===== src/rtl/seg_scan_ctrl.sv =====
// seg_scan_ctrl: 4-digit multiplexed BCD display scanner with guard gaps, frame-synchronous value updates and leading-zero blanking
//   clk, reset_n        : clock, asynchronous active-low reset
//   en                  : scan enable (0 parks the scanner in OFF)
//   wr_valid/wr_data    : offer a new 4-digit BCD value (wr_data[15:12] is the leftmost digit)
//   wr_ready            : no update pending, a new value can be taken
//   lz_blank            : blank leading zeros (digit 0 is always shown)
//   an, digit, blank    : active-low anodes, BCD code and segment-suppress for the shared decoder
//   frame_tick          : one-cycle pulse on the last driven cycle of a frame
//   bcd_err             : sticky, an accepted value held a nibble above 9
module seg_scan_ctrl #(
  parameter int DIV_CYC   = 100000,
  parameter int GUARD_CYC = 8
) (
  input  logic        clk,
  input  logic        reset_n,
  input  logic        en,
  input  logic        wr_valid,
  input  logic [15:0] wr_data,
  input  logic        lz_blank,
  output logic        wr_ready,
  output logic [3:0]  an,
  output logic [3:0]  digit,
  output logic        blank,
  output logic        frame_tick,
  output logic        bcd_err
);
  localparam int CW = $clog2(DIV_CYC);
  localparam logic [CW-1:0] G_LAST = CW'(GUARD_CYC - 1);
  localparam logic [CW-1:0] S_LAST = CW'(DIV_CYC - 1);
  typedef enum logic [1:0] {OFF, GUARD, DRIVE} state_t;
  state_t r_state, w_nstate;
  logic [CW-1:0] r_cnt, w_ncnt;
  logic [1:0] r_idx, w_nidx;
  logic [15:0] r_act, r_pend, w_nact;
  logic [3:0] r_an, r_digit, w_an, w_digit, w_nib;
  logic r_rdy, r_err, r_lz, r_blank, r_ft;
  logic w_nlz, w_lzm, w_drv, w_blank, w_ft, w_copy, w_bad;
  assign w_bad = (wr_data[15:12] > 4'd9) || (wr_data[11:8] > 4'd9) ||
                 (wr_data[7:4] > 4'd9) || (wr_data[3:0] > 4'd9);
  // Pending value becomes active at a frame boundary, or straight away while parked.
  assign w_copy = !r_rdy && (r_ft || r_state == OFF);
  always_ff @(posedge clk or negedge reset_n)
    if (!reset_n) begin
      r_state <= OFF;
      r_cnt   <= '0;
      r_idx   <= '0;
    end else begin
      r_state <= w_nstate;
      r_cnt   <= w_ncnt;
      r_idx   <= w_nidx;
    end
  // cnt runs across the whole slot: guard is 0..GUARD_CYC-1, drive the rest.
  always_comb begin
    w_nstate = r_state;
    w_ncnt   = r_cnt + 1'b1;
    w_nidx   = r_idx;
    if (!en) begin
      w_nstate = OFF;
      w_ncnt   = '0;
      w_nidx   = '0;
    end else if (r_state == OFF) begin
      w_nstate = GUARD;
      w_ncnt   = '0;
    end else if (r_state == GUARD && r_cnt == G_LAST) begin
      w_nstate = DRIVE;
    end else if (r_state == DRIVE && r_cnt == S_LAST) begin
      w_nstate = GUARD;
      w_ncnt   = '0;
      w_nidx   = r_idx + 1'b1;
    end
  end
  // Outputs are computed from next-cycle values so the registered copies line up with the state.
  always_comb begin
    w_nact  = w_copy ? r_pend : r_act;
    w_nib   = w_nact[{w_nidx, 2'b00} +: 4];
    w_nlz   = (r_state == GUARD && w_nstate == DRIVE) ? lz_blank : r_lz;
    w_lzm   = w_nlz && w_nidx != 2'd0 && (w_nact >> {w_nidx, 2'b00}) == 16'd0;
    w_drv   = w_nstate == DRIVE && w_nib <= 4'd9 && !w_lzm;
    w_an    = w_drv ? ~(4'b0001 << w_nidx) : 4'b1111;
    w_blank = !w_drv;
    w_digit = (w_nstate == OFF) ? 4'd0 : w_nib;
    w_ft    = w_nstate == DRIVE && w_ncnt == S_LAST && w_nidx == 2'd3;
  end
  always_ff @(posedge clk or negedge reset_n)
    if (!reset_n) begin
      r_act   <= '0;
      r_pend  <= '0;
      r_rdy   <= 1'b1;
      r_err   <= 1'b0;
      r_lz    <= 1'b0;
      r_an    <= 4'hF;
      r_digit <= '0;
      r_blank <= 1'b1;
      r_ft    <= 1'b0;
    end else begin
      r_act   <= w_nact;
      r_lz    <= w_nlz;
      r_an    <= w_an;
      r_digit <= w_digit;
      r_blank <= w_blank;
      r_ft    <= w_ft;
      if (wr_valid && r_rdy) begin
        r_pend <= wr_data;
        r_rdy  <= 1'b0;
        r_err  <= r_err | w_bad;
      end else if (w_copy) begin
        r_rdy  <= 1'b1;
      end
    end
  assign wr_ready   = r_rdy;
  assign an         = r_an;
  assign digit      = r_digit;
  assign blank      = r_blank;
  assign frame_tick = r_ft;
  assign bcd_err    = r_err;
endmodule


===== config.mk =====
export PLATFORM = asap7
export DESIGN_NAME = seg_scan_ctrl
export DESIGN_NICKNAME = d
export VERILOG_FILES = /design/src/rtl/seg_scan_ctrl.sv
export SDC_FILE = /design/constraint.sdc
export NUM_CORES = 1
export LEC_CHECK = 0
export BUFFER_PORTS_ARGS = -buffer_cell BUFx2_ASAP7_75t_R
export CORE_MARGIN = 1.5
export CORE_UTILIZATION = 51
export CORNER = BC
export CTS_CLUSTER_SIZE = 14
export DETAILED_ROUTE_END_ITERATION = 8
export PLACE_DENSITY = 0.72
export SLEW_MARGIN = 25
export SYNTH_ARGS = -nofsm -noshare
export SYNTH_HDL_FRONTEND = slang
export SYNTH_SLANG_ARGS = --single-unit

===== constraint.sdc =====
# times in ps, capacitances in fF
create_clock -name clk -period 835 [get_ports clk]
set_input_delay 83.5 -clock clk [delete_from_list [all_inputs] [get_ports clk]]
set_output_delay 83.5 -clock clk [all_outputs]
set_load 2 [all_outputs]

==> flow_summary.yaml <==
outcome:
  status: "finished clean"
placement:
  gp_congestion: 0.5712
  placed_cell_area_um2: 54.76
  dp_hpwl_um: 606.4
  dp.cells: 470
  port_buffers: 32
  place_ws_ps: 488.3
setup_path:
  slowest_stage: "DFFASRHQNx1"
  cp_cell_sequence: "OR5x1 > OR2x2 > NOR3x1 > OR3x1 > INVx1 > AO211x2 > AO22x1 > OR4x2 > NAND2x1"
  cp-end-kind: "flip-flop"
  timing_worst_setup_path_type: "reg -> reg"
  start_kind: "flip-flop"
  max_stage_delay_ps: 62
  worstPathRequired_ps: 867
  path_max_fanout: 11
  arrival_ps: 384
  r2r_cells: 9
cells_and_area:
  num_antenna_cells: 0
  fillers: 492
  final_cell_count_no_fill: 488
  area_growth_pct: 18.08
  design_area_um2: 57.23
  fin_nets: 434
  drive_gt1_share_pct: 27.03
yosys:
  avgSynthCellArea_um2: 0.1539
  synth_compound_gate_area_share_pct: 17.30
  synth_simple_gate_area_share_pct: 25.81
  ys_seq_area_share_pct: 51.62
  synth_area_leaders: "DFFASRHQNx1, AND3x1, NAND2x1"
  postSynthCellCount: 315
  synth_comb_area_leader: "simple AND/OR/NAND/NOR gates"
  yosysTopAreaCellShare_pct: 51.62
  synth_area_um2: 48.46
  synth_warnings: 1
  synth_largest_area_cell: "DFFASRHQNx1"
  synthXorXnorAreaFrac_pct: 0.6619
  synth_adder_area_share_pct: 0
  synth_cell_types: 36
  ys_ff_latch: 66
drt:
  wl_per_cell_um: 1.730
  firstDrtPassIters: 4
  drc: 0
  via_per_inst: 6.584
  via_count: 3213
  wl_um: 844
  ant_nets: 0
  drtIter0Drc: 111
power:
  p_per_area_mw_per_mm2: 5019
  irDropWorstVdd_mv: 1.377
  power_w: 0.0002872
  leakage_nw: 26.51
grt:
  grt_max_degree: 67
  use_m3_pct: 11.08
  top_usage_layer: "M2"
  track_usage_pct: 6.381
  grt_overflow: 0
  m2_usage_pct: 15.90
  grt_pass1_wl_um: 1362
  grt_use_m4_pct: 2.394
  grt_pass1_vias: 2840
die:
  start_util_pct: 52.76
  fp.dieH_um: 12.75
  core_um2: 91.85
  die_w_um: 12.75
  placementRows: 35
  die-area_um2: 162.5
  io_pins: 33
run:
  drv_cap: 0
sta:
  drv_slew: 0
  hold_violations: 0
  clock_skew_ps: 4.361
  worst_pin_slew_ps: 147.1
  grt_setup_unrepaired: "false"
  finalSetupViolCount: 0
  max_clock_freq_ghz: 2.845
  post-route-min-period_ps: 351.5
  fin_crit_sh_pct: 42.09
  worst_slew_margin_rel_pct: 54.03
  setup-tns-final_ps: 0
  fin_ws_ps: 483.5
clock_tree:
  cts-root-buf: "BUFx2"
  cts-buffers-inserted: 9
  cts_setup_buffers: 0
  clkTransAtPathRegs_ps: 26
  cts_hold_buf: 0
  clock_path_buffers: 2
  clkSinkCount: 66
  post_cts_resized: 0
  clock_latency_ps: 46
  cts_htree_levels: 3
  cts_tree: "built"
worst_hold_path:
  hold_class: "in -> async"
per-layer routing:
layer	wire [um]	part of all wire (%)
M2	348	41
M3	381	45
M4	86	10
M5	27	3.2
M6	0	0
M7	0	0
where the power goes:
group	switching, W	internal [W]	leakage [nW]
clock network	0.0000441	0.0000494	1.46
registers	0.0000114	0.000116	7.50
logic	0.0000344	0.0000321	17.5
total	0.0000899	0.000197	26.5
worst max-delay path, delay by kind of cell, from the launching register on:
family | cells | cell delay (ps)
simple gates | 6 | 193
flops | 1 | 62
compound gates | 2 | 47
buf+inv | 1 | 35
cells in the final DEF (no fill, tap or decap), types with 5 or more instances in the layout:
| cell | instances |
|---|---|
| DFFASRHQNx1 | 66 |
| TIEHIx1 | 66 |
| BUFx2 | 42 |
| AND3x1 | 29 |
| NAND2x1 | 27 |
| INVx1 | 26 |
| AND2x2 | 24 |
| AO21x1 | 22 |
| NOR2x1 | 14 |
| OA21x2 | 13 |
| AOI22x1 | 12 |
| OR3x1 | 10 |
| OR2x2 | 9 |
| OA211x2 | 6 |
| OR5x1 | 5 |
| OR4x1 | 5 |
| AOI21x1 | 5 |
worst paths after layout:
check                               from        end  slack [ps]
worst max-delay path            r_cnt[0]      an[3]         484
worst min-delay path             reset_n  r_cnt[14]          37
worst max register to register  r_cnt[0]      an[3]         484
worst min register to register  r_act[5]   r_act[5]          37
max in group asynchronous        reset_n      an[1]         736
min in group clk                r_act[5]   r_act[5]          37
kinds of logic (layout without fill, tap and decap cells):
family / Yosys count / in the layout
flip-flops: 66 / 66
AND/OR/NAND/NOR: 135 / 135
XOR/XNOR: 2 / 2
AO/OA/AOI/OAI: 71 / 71
other: 1 / 66
buffers and inverters: 40 / 78
final cells by class:
cell class | count | area [um^2] | share of cell area [%]
tie cells | 66 | 2.887 | 5.045
clock buffers | 14 | 1.662 | 2.904
flip-flops and latches | 66 | 25.02 | 43.72
well taps | 70 | 2.041 | 3.567
repair buffers | 34 | 2.974 | 5.197
clock inverters | 2 | 0.1604 | 0.2803
multi-input cells | 208 | 21.21 | 37.07
inverters | 28 | 1.268 | 2.217
registers in the layout, indices dropped and copies added, names as in the netlist:
signal      cells
r_cnt          17
r_act          16
r_pend         16
an              4
digit           4
r_idx           2
r_state         2
bcd_err         1
blank           1
frame_tick      1
r_lz            1
wr_ready        1
synthesized netlist by cell type (all sizes together):
cell / count
AO221: 2
OA22: 1
AOI221: 1
OR4: 6
OA31: 1
AND5: 1
DFFASRHQN: 66
BUF: 12
AO22: 1
XOR2: 2
OR3: 11
AND2: 25
AOI22: 12
OAI21: 4
OA21: 13
NAND2: 27
OA211: 6
AO21: 22
AOI211: 1
INV: 28
TIEHI: 1
NOR3: 3
NOR2: 14
AND3: 29
AO211: 2
AOI21: 5
AND4: 4
NAND3: 1
OR2: 9
OR5: 5
through the flow:
stage / hold slack, ps / utilization, %
6_report: 37.18 / 62.30
5_1_grt: 34.91 / 62.30
4_1_cts: 37.16 / 61.60
3_5_place_dp: 36.44 / 59.62
3_3_place_gp: 36.96 / 59.62
2_1_floorplan: 35.26 / -
No activity file was read; power rests on OpenSTA's default activity.
